**src/rtl/uart_fifo_core.sv**
```systemverilog
// UART transmitter and receiver, each buffered by a FIFO; 16x oversampling with
// a per-direction divider that restarts at every frame start.
module uart_fifo_core_fifo #(
    parameter int WIDTH = 8,
    parameter int DEPTH = 8
) (
    input  logic                     clk,
    input  logic                     reset,
    input  logic                     push_i,
    input  logic [WIDTH-1:0]         wdata_i,
    input  logic                     pop_i,
    output logic [WIDTH-1:0]         rdata_o,
    output logic                     empty_o,
    output logic                     full_o,
    output logic [$clog2(DEPTH):0]   level_o
);
    localparam int AW = $clog2(DEPTH);
    localparam logic [AW:0] PTR_ONE = {{AW{1'b0}}, 1'b1};

    logic [WIDTH-1:0] mem_q [DEPTH];
    logic [AW:0]      wr_q;
    logic [AW:0]      rd_q;
    logic             do_push_s;
    logic             do_pop_s;

    assign empty_o   = (wr_q == rd_q);
    assign full_o    = (wr_q[AW] != rd_q[AW]) && (wr_q[AW-1:0] == rd_q[AW-1:0]);
    assign level_o   = wr_q - rd_q;
    assign rdata_o   = mem_q[rd_q[AW-1:0]];
    assign do_pop_s  = pop_i && !empty_o;
    assign do_push_s = push_i && (!full_o || do_pop_s);

    // Pointer update; a push into a full FIFO is taken only alongside a pop
    always_ff @(posedge clk) begin
        if (reset) begin
            wr_q <= '0;
            rd_q <= '0;
        end else begin
            if (do_push_s) wr_q <= wr_q + PTR_ONE;
            if (do_pop_s)  rd_q <= rd_q + PTR_ONE;
        end
    end

    // Storage is never read while empty, so it carries no reset
    always_ff @(posedge clk) begin
        if (do_push_s) mem_q[wr_q[AW-1:0]] <= wdata_i;
    end
endmodule

module uart_fifo_core #(
    parameter int DATA_BITS  = 8,
    parameter int FIFO_DEPTH = 8
) (
    input  logic                          clk,
    input  logic                          reset,
    input  logic [15:0]                   baud_div,
    input  logic                          parity_enable,
    input  logic                          parity_odd,
    input  logic                          stop_bits,
    input  logic [DATA_BITS-1:0]          tx_data,
    input  logic                          tx_valid,
    output logic                          tx_ready,
    output logic                          tx_out,
    output logic                          tx_busy,
    input  logic                          rx_in,
    output logic [DATA_BITS-1:0]          rx_data,
    output logic                          rx_parity_err,
    output logic                          rx_frame_err,
    output logic                          rx_valid,
    input  logic                          rx_ready,
    output logic                          rx_overrun,
    output logic [$clog2(FIFO_DEPTH):0]   tx_level,
    output logic [$clog2(FIFO_DEPTH):0]   rx_level
);
    typedef enum logic [2:0] {ST_IDLE, ST_START, ST_DATA, ST_PARITY, ST_STOP} uart_state_e;
    localparam logic [2:0] LAST_BIT = 3'(DATA_BITS - 1);

    uart_state_e tx_state_q, tx_state_d, rx_state_q, rx_state_d;
    logic [15:0] tx_div_q, tx_div_d, rx_div_q, rx_div_d;
    logic [3:0]  tx_tick_q, tx_tick_d, rx_tick_q, rx_tick_d;
    logic [2:0]  tx_bit_q, tx_bit_d, rx_bit_q, rx_bit_d;
    logic [DATA_BITS-1:0] tx_shift_q, tx_shift_d, rx_shift_q, rx_shift_d, tx_head_s;
    logic tx_par_q, tx_par_d, tx_par_en_q, tx_par_en_d, tx_two_stop_q, tx_two_stop_d;
    logic tx_stop2_q, tx_stop2_d, tx_out_q, tx_out_d, tx_pop_s, tx_empty_s, tx_full_s;
    logic rx_sync1_q, rx_sync2_q, rx_prev_q, rx_par_en_q, rx_par_en_d, rx_par_odd_q, rx_par_odd_d;
    logic rx_perr_q, rx_perr_d, rx_push_s, rx_empty_s, rx_full_s, rx_overrun_q, rx_overrun_d;
    logic tx_bit_end_s, rx_sample_s;
    logic [DATA_BITS+1:0] rx_head_s;

    uart_fifo_core_fifo #(.WIDTH(DATA_BITS), .DEPTH(FIFO_DEPTH)) u_tx_fifo (
        .clk(clk), .reset(reset), .push_i(tx_valid && tx_ready), .wdata_i(tx_data),
        .pop_i(tx_pop_s), .rdata_o(tx_head_s), .empty_o(tx_empty_s), .full_o(tx_full_s),
        .level_o(tx_level)
    );

    uart_fifo_core_fifo #(.WIDTH(DATA_BITS + 2), .DEPTH(FIFO_DEPTH)) u_rx_fifo (
        .clk(clk), .reset(reset), .push_i(rx_push_s),
        .wdata_i({rx_shift_q, rx_perr_q, !rx_sync2_q}), .pop_i(rx_ready),
        .rdata_o(rx_head_s), .empty_o(rx_empty_s), .full_o(rx_full_s), .level_o(rx_level)
    );

    assign tx_ready      = !tx_full_s;
    assign tx_out        = tx_out_q;
    assign tx_busy       = (tx_state_q != ST_IDLE) || !tx_empty_s;
    assign rx_valid      = !rx_empty_s;
    assign rx_data       = rx_valid ? rx_head_s[DATA_BITS+1:2] : '0;
    assign rx_parity_err = rx_valid && rx_head_s[1];
    assign rx_frame_err  = rx_valid && rx_head_s[0];
    assign rx_overrun    = rx_overrun_q;
    assign tx_bit_end_s  = (tx_div_q == baud_div) && (tx_tick_q == 4'd15);
    assign rx_sample_s   = (rx_div_q == baud_div) && (rx_tick_q == 4'd7);

    // TX next state; the FIFO is popped straight out of STOP so frames abut
    always_comb begin
        tx_state_d = tx_state_q;   tx_div_d = tx_div_q;     tx_tick_d = tx_tick_q;
        tx_bit_d = tx_bit_q;       tx_shift_d = tx_shift_q; tx_par_d = tx_par_q;
        tx_par_en_d = tx_par_en_q; tx_two_stop_d = tx_two_stop_q;
        tx_stop2_d = tx_stop2_q;   tx_out_d = tx_out_q;     tx_pop_s = 1'b0;
        if (tx_state_q == ST_IDLE) begin
            tx_div_d = 16'd0;
        end else if (tx_div_q == baud_div) begin
            tx_div_d  = 16'd0;
            tx_tick_d = tx_tick_q + 4'd1;
        end else begin
            tx_div_d = tx_div_q + 16'd1;
        end
        case (tx_state_q)
            ST_IDLE:  tx_pop_s = !tx_empty_s;
            ST_START: if (tx_bit_end_s) begin
                tx_state_d = ST_DATA;
                tx_bit_d   = 3'd0;
                tx_out_d   = tx_shift_q[0];
                tx_shift_d = {1'b0, tx_shift_q[DATA_BITS-1:1]};
            end else tx_state_d = ST_START;
            ST_DATA: if (tx_bit_end_s && tx_bit_q == LAST_BIT) begin
                tx_state_d = tx_par_en_q ? ST_PARITY : ST_STOP;
                tx_out_d   = tx_par_en_q ? tx_par_q : 1'b1;
                tx_stop2_d = 1'b0;
            end else if (tx_bit_end_s) begin
                tx_bit_d   = tx_bit_q + 3'd1;
                tx_out_d   = tx_shift_q[0];
                tx_shift_d = {1'b0, tx_shift_q[DATA_BITS-1:1]};
            end else tx_state_d = ST_DATA;
            ST_PARITY: if (tx_bit_end_s) begin
                tx_state_d = ST_STOP;
                tx_out_d   = 1'b1;
                tx_stop2_d = 1'b0;
            end else tx_state_d = ST_PARITY;
            ST_STOP: if (tx_bit_end_s && tx_two_stop_q && !tx_stop2_q) begin
                tx_stop2_d = 1'b1;
            end else if (tx_bit_end_s) begin
                tx_pop_s   = !tx_empty_s;
                tx_state_d = ST_IDLE;
                tx_out_d   = 1'b1;
            end else tx_state_d = ST_STOP;
            default: begin
                tx_state_d = ST_IDLE;
                tx_out_d   = 1'b1;
            end
        endcase
        if (tx_pop_s) begin
            tx_state_d    = ST_START;
            tx_div_d      = 16'd0;
            tx_tick_d     = 4'd0;
            tx_out_d      = 1'b0;
            tx_shift_d    = tx_head_s;
            tx_par_d      = (^tx_head_s) ^ parity_odd;
            tx_par_en_d   = parity_enable;
            tx_two_stop_d = stop_bits;
        end else begin
            tx_par_d = tx_par_d;
        end
    end

    // RX next state; every sample lands on tick 8 of its bit, stop sample pushes
    always_comb begin
        rx_state_d = rx_state_q;   rx_div_d = rx_div_q;     rx_tick_d = rx_tick_q;
        rx_bit_d = rx_bit_q;       rx_shift_d = rx_shift_q; rx_perr_d = rx_perr_q;
        rx_par_en_d = rx_par_en_q; rx_par_odd_d = rx_par_odd_q; rx_push_s = 1'b0;
        if (rx_state_q == ST_IDLE) begin
            rx_div_d = 16'd0;
        end else if (rx_div_q == baud_div) begin
            rx_div_d  = 16'd0;
            rx_tick_d = rx_tick_q + 4'd1;
        end else begin
            rx_div_d = rx_div_q + 16'd1;
        end
        case (rx_state_q)
            ST_IDLE: if (rx_prev_q && !rx_sync2_q) begin
                rx_state_d   = ST_START;
                rx_div_d     = 16'd0;
                rx_tick_d    = 4'd0;
                rx_perr_d    = 1'b0;
                rx_par_en_d  = parity_enable;
                rx_par_odd_d = parity_odd;
            end else rx_state_d = ST_IDLE;
            ST_START: if (rx_sample_s) begin
                rx_state_d = rx_sync2_q ? ST_IDLE : ST_DATA;
                rx_bit_d   = 3'd0;
            end else rx_state_d = ST_START;
            ST_DATA: if (rx_sample_s) begin
                rx_shift_d = {rx_sync2_q, rx_shift_q[DATA_BITS-1:1]};
                rx_bit_d   = rx_bit_q + 3'd1;
                if (rx_bit_q == LAST_BIT) rx_state_d = rx_par_en_q ? ST_PARITY : ST_STOP;
                else rx_state_d = ST_DATA;
            end else rx_state_d = ST_DATA;
            ST_PARITY: if (rx_sample_s) begin
                rx_perr_d  = rx_sync2_q ^ (^rx_shift_q) ^ rx_par_odd_q;
                rx_state_d = ST_STOP;
            end else rx_state_d = ST_PARITY;
            ST_STOP: if (rx_sample_s) begin
                rx_push_s  = 1'b1;
                rx_state_d = ST_IDLE;
            end else rx_state_d = ST_STOP;
            default: rx_state_d = ST_IDLE;
        endcase
        rx_overrun_d = rx_push_s && rx_full_s && !(rx_ready && !rx_empty_s);
    end

    // TX state register
    always_ff @(posedge clk) begin
        if (reset) begin
            tx_state_q <= ST_IDLE;  tx_div_q <= 16'd0;   tx_tick_q <= 4'd0;
            tx_bit_q <= 3'd0;       tx_shift_q <= '0;    tx_par_q <= 1'b0;
            tx_par_en_q <= 1'b0;    tx_two_stop_q <= 1'b0;
            tx_stop2_q <= 1'b0;     tx_out_q <= 1'b1;
        end else begin
            tx_state_q <= tx_state_d;   tx_div_q <= tx_div_d;     tx_tick_q <= tx_tick_d;
            tx_bit_q <= tx_bit_d;       tx_shift_q <= tx_shift_d; tx_par_q <= tx_par_d;
            tx_par_en_q <= tx_par_en_d; tx_two_stop_q <= tx_two_stop_d;
            tx_stop2_q <= tx_stop2_d;   tx_out_q <= tx_out_d;
        end
    end

    // RX synchronizer and state register; the line idles high out of reset
    always_ff @(posedge clk) begin
        if (reset) begin
            rx_sync1_q <= 1'b1;     rx_sync2_q <= 1'b1;  rx_prev_q <= 1'b1;
            rx_state_q <= ST_IDLE;  rx_div_q <= 16'd0;   rx_tick_q <= 4'd0;
            rx_bit_q <= 3'd0;       rx_shift_q <= '0;    rx_perr_q <= 1'b0;
            rx_par_en_q <= 1'b0;    rx_par_odd_q <= 1'b0; rx_overrun_q <= 1'b0;
        end else begin
            rx_sync1_q <= rx_in;        rx_sync2_q <= rx_sync1_q; rx_prev_q <= rx_sync2_q;
            rx_state_q <= rx_state_d;   rx_div_q <= rx_div_d;     rx_tick_q <= rx_tick_d;
            rx_bit_q <= rx_bit_d;       rx_shift_q <= rx_shift_d; rx_perr_q <= rx_perr_d;
            rx_par_en_q <= rx_par_en_d; rx_par_odd_q <= rx_par_odd_d;
            rx_overrun_q <= rx_overrun_d;
        end
    end
endmodule

```
**config.mk**
```make
export PLATFORM = ihp-sg13g2
export DESIGN_NAME = uart_fifo_core
export DESIGN_NICKNAME = d
export VERILOG_FILES = /design/src/rtl/uart_fifo_core.sv
export SDC_FILE = /design/constraint.sdc
export NUM_CORES = 1
export LEC_CHECK = 0
export BUFFER_PORTS_ARGS = -buffer_cell sg13g2_buf_2
export CELL_PAD_IN_SITES_DETAIL_PLACEMENT = 1
export CELL_PAD_IN_SITES_GLOBAL_PLACEMENT = 1
export CORE_UTILIZATION = 50
export DETAILED_ROUTE_END_ITERATION = 8
export PLACE_DENSITY = 0.86
export SYNTH_ARGS = -nofsm -noshare
export SYNTH_HDL_FRONTEND = slang
export SYNTH_HIERARCHICAL = 1
export SYNTH_SLANG_ARGS = --single-unit
```
**constraint.sdc**
```tcl
create_clock -name clk -period 2.3 [get_ports clk]
set_clock_uncertainty 0.1 [all_clocks]
set_input_delay 0.115 -clock clk [delete_from_list [all_inputs] [get_ports clk]]
set_output_delay 0.115 -clock clk [all_outputs]
set_load 0.005 [all_outputs]
```
After elaboration in Yosys (flattened, before gate mapping)
Memories as Yosys holds them, arrays and structs flattened. A register that Yosys moved wholly into a read port is not among the register bits. Index checks and enable logic that the tools add are counted. W data, S select, Z words.

Flip-flop bits (word level): 96. Latch bits: 0. Bits in writable memories: 144. ROM bits: 0. Bits of input ports: 32. Output and inout bits: 23. Logic and storage cells: 196. Memories: 2.

Add/sub/neg operators: 12. Multiply operators: 0. Div/mod/pow operators: 0. $lt $le $gt $ge: 0. Equal/unequal tests: 36. Shifts and indexed selects: 0. Mux-type cells: 65. Bitwise logic cells: 4. Reduce and logical (&&, ||, !) cells: 50.

Memories: u_rx_fifo.mem_q (words 8, width 10, read ports 1, clocked after Yosys merged registers in 1, write ports 1, RTL line 20) `logic [WIDTH-1:0] mem_q [DEPTH];`; u_tx_fifo.mem_q (words 8, width 8, read ports 1, clocked after Yosys merged registers in 1, write ports 1, RTL line 20).

Operator list (count): $mux W16 (4); $mux W3 (20); $add A16 B1 Y16 const B (2); $eq A16 B16 Y1 (2); $mux W8 (4); $pmux W3 S5 (2); $add A4 B1 Y4 const B (6); $mux W1 (21); $ne A2 B2 Y1 const B (10); $logic_and A1 B1 Y1 (17); $mux W4 (4); $pmux W8 S2 (1); $reduce_xor A8 Y1 (2); $eq A3 B2 Y1 const B (4); $eq A3 B3 Y1 const B (4); $pmux W3 S2 (2); $reduce_and A3 Y1 (4); $reduce_and A2 Y1 (5); $reduce_bool A3 Y1 (3); $eq A4 B4 Y1 (2); $reduce_and A4 Y1 (2); $sub A4 B4 Y4 (2); $logic_not A1 Y1 (7); $add A3 B1 Y3 const B (2); 20 further kinds (35).

Logic depth before layout (Yosys ltp)
Depth in word-level cells: 11. Depth in mapped cells: 14. Gate-level depth less buffers: 9.

Cells and area by module
Netlist, hierarchy kept.

Modules (own cells, without submodules): uart_fifo_core (times used 1, cells each 523, area each 8723.5 sq um, seq. area each 3919.1 sq um); uart_fifo_core_fifo (u_rx_fifo) (times used 1, cells each 282, area each 7780.1 sq um, seq. area each 4458.0 sq um); uart_fifo_core_fifo (u_tx_fifo) (times used 1, cells each 247, area each 6497.4 sq um, seq. area each 3674.2 sq um).

Worst setup path after synthesis
Ideal clock, no wire load.

Kind: register to register. From: register u_tx_fifo.wr_q[0]. To: memory u_tx_fifo.mem_q[2][0] (netlist: u_tx_fifo/mem_q[1][0]). Setup time: 0.124 ns. Arrival: 1.876 ns. Data required time: 2.076 ns. Setup slack: 0.200 ns. Stages on the path, launching flop included: 14. Clock period less this slack: 2.100 ns. Cell sequence: dfrbpq_1 buf_1 xnor2_1 and4_2 buf_1 inv_1 nand4_1 o21ai_1 buf_8 buf_8 nor2b_1 and4_2 nor4_2 mux2_2.

Word-level cells in the longest chain between the ends: 10. Elaborated cells on any way between the ends: 14. Those cells by class: 2 x eq/ne; 5 x mux; 7 x reduce/logical.

Ends and longest elaborated chain: start: declaration (RTL line 21) `logic [AW:0] wr_q;`; start signal: assignment (RTL line 39) `if (do_push_s) wr_q <= wr_q + PTR_ONE;`; $eq A4 B4 Y1 * (RTL line 26) `assign empty_o = (wr_q == rd_q);`; via tx_empty_s (RTL line 84) `logic tx_stop2_q, tx_stop2_d, tx_out_q, tx_out_d, tx_pop_s, tx_empty_s, tx_full_s;`; $logic_not A1 Y1 * (RTL line 128, 152); $mux W1 (RTL line 151) `end else if (tx_bit_end_s) begin`; $mux W1 (RTL line 149) `ST_STOP: if (tx_bit_end_s && tx_two_stop_q && !tx_stop2_q) begin`; $pmux W1 S2 * (RTL line 127) `case (tx_state_q)`; via tx_pop_s (RTL line 84); $logic_and A1 B1 Y1 * (RTL line 30) `assign do_pop_s = pop_i && !empty_o;`; $logic_or A1 B1 Y1 * (RTL line 31) `assign do_push_s = push_i && (!full_o || do_pop_s);`; $logic_and A1 B1 Y1 * (RTL line 31); $mux W1 * (RTL line 46) `if (do_push_s) mem_q[wr_q[AW-1:0]] <= wdata_i;`; $mux W1 (not written as such) * (RTL line 46); end: declaration (RTL line 20).

The timed path passes the listed nets; every way through them passes the cells marked *.

Worst setup path in the final report
From: register u_tx_fifo.rd_q[1]. To: memory u_tx_fifo.mem_q[8][6] (netlist: u_tx_fifo/mem_q[4][6]).

Word-level cells in the longest chain between the ends: 10. Elaborated cells on any way between the ends: 14. Those cells by class: 2 x eq/ne; 5 x mux; 7 x reduce/logical.

Ends and longest elaborated chain: start: declaration (RTL line 22) `logic [AW:0] rd_q;`; start signal: assignment (RTL line 40) `if (do_pop_s) rd_q <= rd_q + PTR_ONE;`; $eq A4 B4 Y1 * (RTL line 26); via tx_empty_s (RTL line 84); $logic_not A1 Y1 * (RTL line 30, 128, 152); $mux W1 (RTL line 151); $mux W1 (RTL line 149); $pmux W1 S2 (RTL line 127); $logic_and A1 B1 Y1 * (RTL line 30); $logic_or A1 B1 Y1 * (RTL line 31); $logic_and A1 B1 Y1 * (RTL line 31); $mux W1 * (RTL line 46); $mux W1 (not written as such) * (RTL line 46).

Marks and branches as above.

==> metrics.txt <==
clock share of power=31.5%; synthesized instance count=1052; CP Max Fanout=8; Max Clk Rate=467 MHz; Fillers=2742; die area=0.0622 mm2; 1st-pass router iterations=4; Overflow after GRT=0; Logic pwr share=11.5%; startpoint types=flop; Yosys warnings=5; Synth area leader=dfrbpq_1; detailed-route via count=8324; Pins Over Slew Limit=0; Iteration-0 DRC Markers=340; first-pass GRT wire length=64300 um; Starting Density=50.8%; final net count=1449; RSZ-0062 raised after global routing=no; max-fanout violation count=0; post-synth cell types=41; Tmin final=2140 ps; depth of the most critical reg-to-reg path=10; Mean Syn Cell Area=21.9 um2; post-synthesis sequential area ratio=52.4%; endpoints failing hold=0; tap cells=0; CTS Sinks=246; Peak supply drop=0.00722 V; largest net degree at the start of global routing=9; Metal2 WL=24300 um; #FFs+latches synth=246; vias in the first global route=9126; Worst Path Arrival=2210 ps; Synth Flop Type=dfrbpq_1; most area-consuming cells after synthesis=dfrbpq_1, mux2_1, mux4_1, xor2_1, xnor2_1; Total Power=11.2 mW; PostCTS Resize Cnt=0; HP Class=in -> reg; Core ar.=0.0453 mm2; H-tree depth=3; Routed WL=40800 um; internal power=9.16 mW; ant diodes=0; Buffers on Ports=54; Via density=5.87; Seq pwr share=56.9%; clock root buffer=buf_8; Die Ht=249 um; FF+latch area=0.0121 mm2; Setup CP Type=reg -> reg; Tcrit/Tclk final=93.0%; CP endpoint kind=flop; global-route usage over all layers=8.74%; relative max-transition margin=84.1%; wire length on Metal3=16000 um; setup TNS=0 ps; hold path cells=4; # rows=56; Critical Path RT=2370 ps; leakage power=1160 nW; P_sw=2.09 mW; Chip Width=249 um; Max clock buf depth=3; initial antenna violation count=0; PD cells=417 mW/mm2; Sw Share=18.6%; routed wire length per instance=28.8 um; TritonCTS clock tree=done; gpl congestion=0.460; post-synth top area share=52.4%; Area growth syn-to-layout=17.1%; Slew @ Worst Pin=398 ps; Setup WS post-layout=160 ps; run status=complete, no violations; num ports=55; post-DP HPWL=30200 um; max_cap viols=0; clock insertion delay at the later pin of the skew report=300 ps; Final ANT Viol Nets=0; Num CTS Buffers=40; WL Metal4=448 um; Multi-input gate area=0.00991 mm2; Placement Setup Slack=110 ps; final setup violation count=0; synthesized area=0.0230 mm2; layout cell share with drive strength beyond 1=10.8%; Remaining DRCs=0; clock-pin slew of the registers on the worst-case setup and hold paths=20 ps
==> logic make-up (layout without fill, tap and decap cells) <==
| logic type | Yosys count | in the layout | synth area share (%) |
|---|---|---|---|
| compound gates | 76 | 76 | 3.44 |
| buf+inv | 100 | 222 | 4.43 |
| xor+xnor | 106 | 106 | 6.69 |
| simple gates | 305 | 305 | 12.7 |
| mux | 216 | 216 | 20.2 |
| other cells | 3 | 246 | 0.0947 |
| flops | 246 | 246 | 52.4 |
==> routing by layer <==
metal	vias to the layer above	share of wire (%)	track usage (%)
Metal2	3824	60	23.7
Metal4	0	1.1	0.140
Metal3	75	39	12.3
Metal5	-	0	0
Metal1	4425	-	-
==> flip-flops by register name, indices dropped and copies added, names as in the netlist, 3 cells and up, named ones only <==
name / count
u_rx_fifo/mem_q: 80
u_tx_fifo/mem_q: 64
rx_div_q: 16
tx_div_q: 16
rx_shift_q: 8
tx_shift_q: 8
rx_tick_q: 4
tx_tick_q: 4
u_rx_fifo/rd_q: 4
u_rx_fifo/wr_q: 4
u_tx_fifo/rd_q: 4
u_tx_fifo/wr_q: 4
rx_bit_q: 3
rx_state_q: 3
tx_bit_q: 3
tx_state_q: 3
==> power groups by stage <==
stage          Sequential, mW  Combinational [mW]  Clock [mW]
2_1_floorplan            6.35                1.07           0
3_3_place_gp             6.43                1.22           0
3_5_place_dp             6.45                1.27           0
4_1_cts                  6.40                1.29        3.59
5_1_grt                  6.43                1.44        3.74
6_report                 6.40                1.30        3.55
==> worst max-delay path, cell delays in order (launching register included) <==
cell      delay, ps
dfrbpq_1        240
xnor2_1         250
and4_2          250
inv_1            60
nand4_1          60
o21ai_1         130
nor2_1           80
nand4_1         320
nand4_1         130
buf_2           190
mux2_1          200
==> per-stage QoR <==
stage                     instance area [um2]  hold WS [ps]  cells  utilization (%)
final                                   26900          36.8   1417             59.5
after floorplan                         24800           120   1295                -
after detailed placement                25000           173   1357             55.2
after CTS                               26900          5.07   1412             59.3
after global placement                  25000           176   1357             55.2
after global routing                    26900          24.0   1417             59.5
==> placed cells by master (no fill, tap or decap), types with 2 or more instances in the layout <==
cell type and count:
a21oi_1 32, a21oi_2 5, a221oi_1 12, a22oi_1 3
and2_1 15, and3_1 4, and4_1 6, and4_2 4
buf_1 65, buf_16 32, buf_2 64, buf_4 6
buf_8 9, dfrbpq_1 246, dlygate4sd3_1 13, inv_1 32
mux2_1 172, mux2_2 8, mux4_1 36, nand2_1 43
nand2_2 3, nand2b_1 16, nand3_1 27, nand3b_1 6
nand4_1 22, nor2_1 70, nor2_2 3, nor2b_1 26
nor2b_2 2, nor3_1 21, nor3_2 4, nor4_1 8
nor4_2 10, o21ai_1 23, or2_1 6, or3_1 7
tiehi 246, xnor2_1 44, xor2_1 62
==> cells in the mapped netlist (12+ instances only) <==
cell,count
dfrbpq_1,246
mux2_1,172
nor2_1,70
xor2_1,62
xnor2_1,44
nand2_1,43
mux4_1,36
a21oi_1,32
inv_1,32
buf_1,28
nand3_1,27
nor2b_1,26
o21ai_1,23
nand4_1,22
nor3_1,21
buf_2,16
nand2b_1,16
and2_1,15
buf_8,13
a221oi_1,12
==> worst paths after layout <==
| kind | startpoint | endpoint | slack (ps) |
|---|---|---|---|
| max | u_tx_fifo/rd_q[1] | u_tx_fifo/mem_q[4][6] | 160 |
| min | rx_ready | u_rx_fifo/rd_q[1] | 40 |
| max reg2reg | u_tx_fifo/rd_q[1] | u_tx_fifo/mem_q[4][6] | 160 |
| min reg2reg | rx_sync1_q | rx_sync2_q | 180 |
==> layout make-up <==
class / count / share of cell area (%)
sequential: 246 / 44.7
multi-input combinational: 703 / 36.8
tie: 246 / 6.63
clock buffer: 41 / 6.18
timing repair buffer: 148 / 5.02
inverter: 32 / 0.647
clock inverter: 1 / 0.0269
==> repair_timing <==
action / CTS / global route
hold buffers: 13 / 0
endpoints found under the setup margin: 0 / 20
endpoints found under the hold margin: 72 / 0
setup buffers: 0 / 5
No activity file was read; power rests on OpenSTA's default activity.
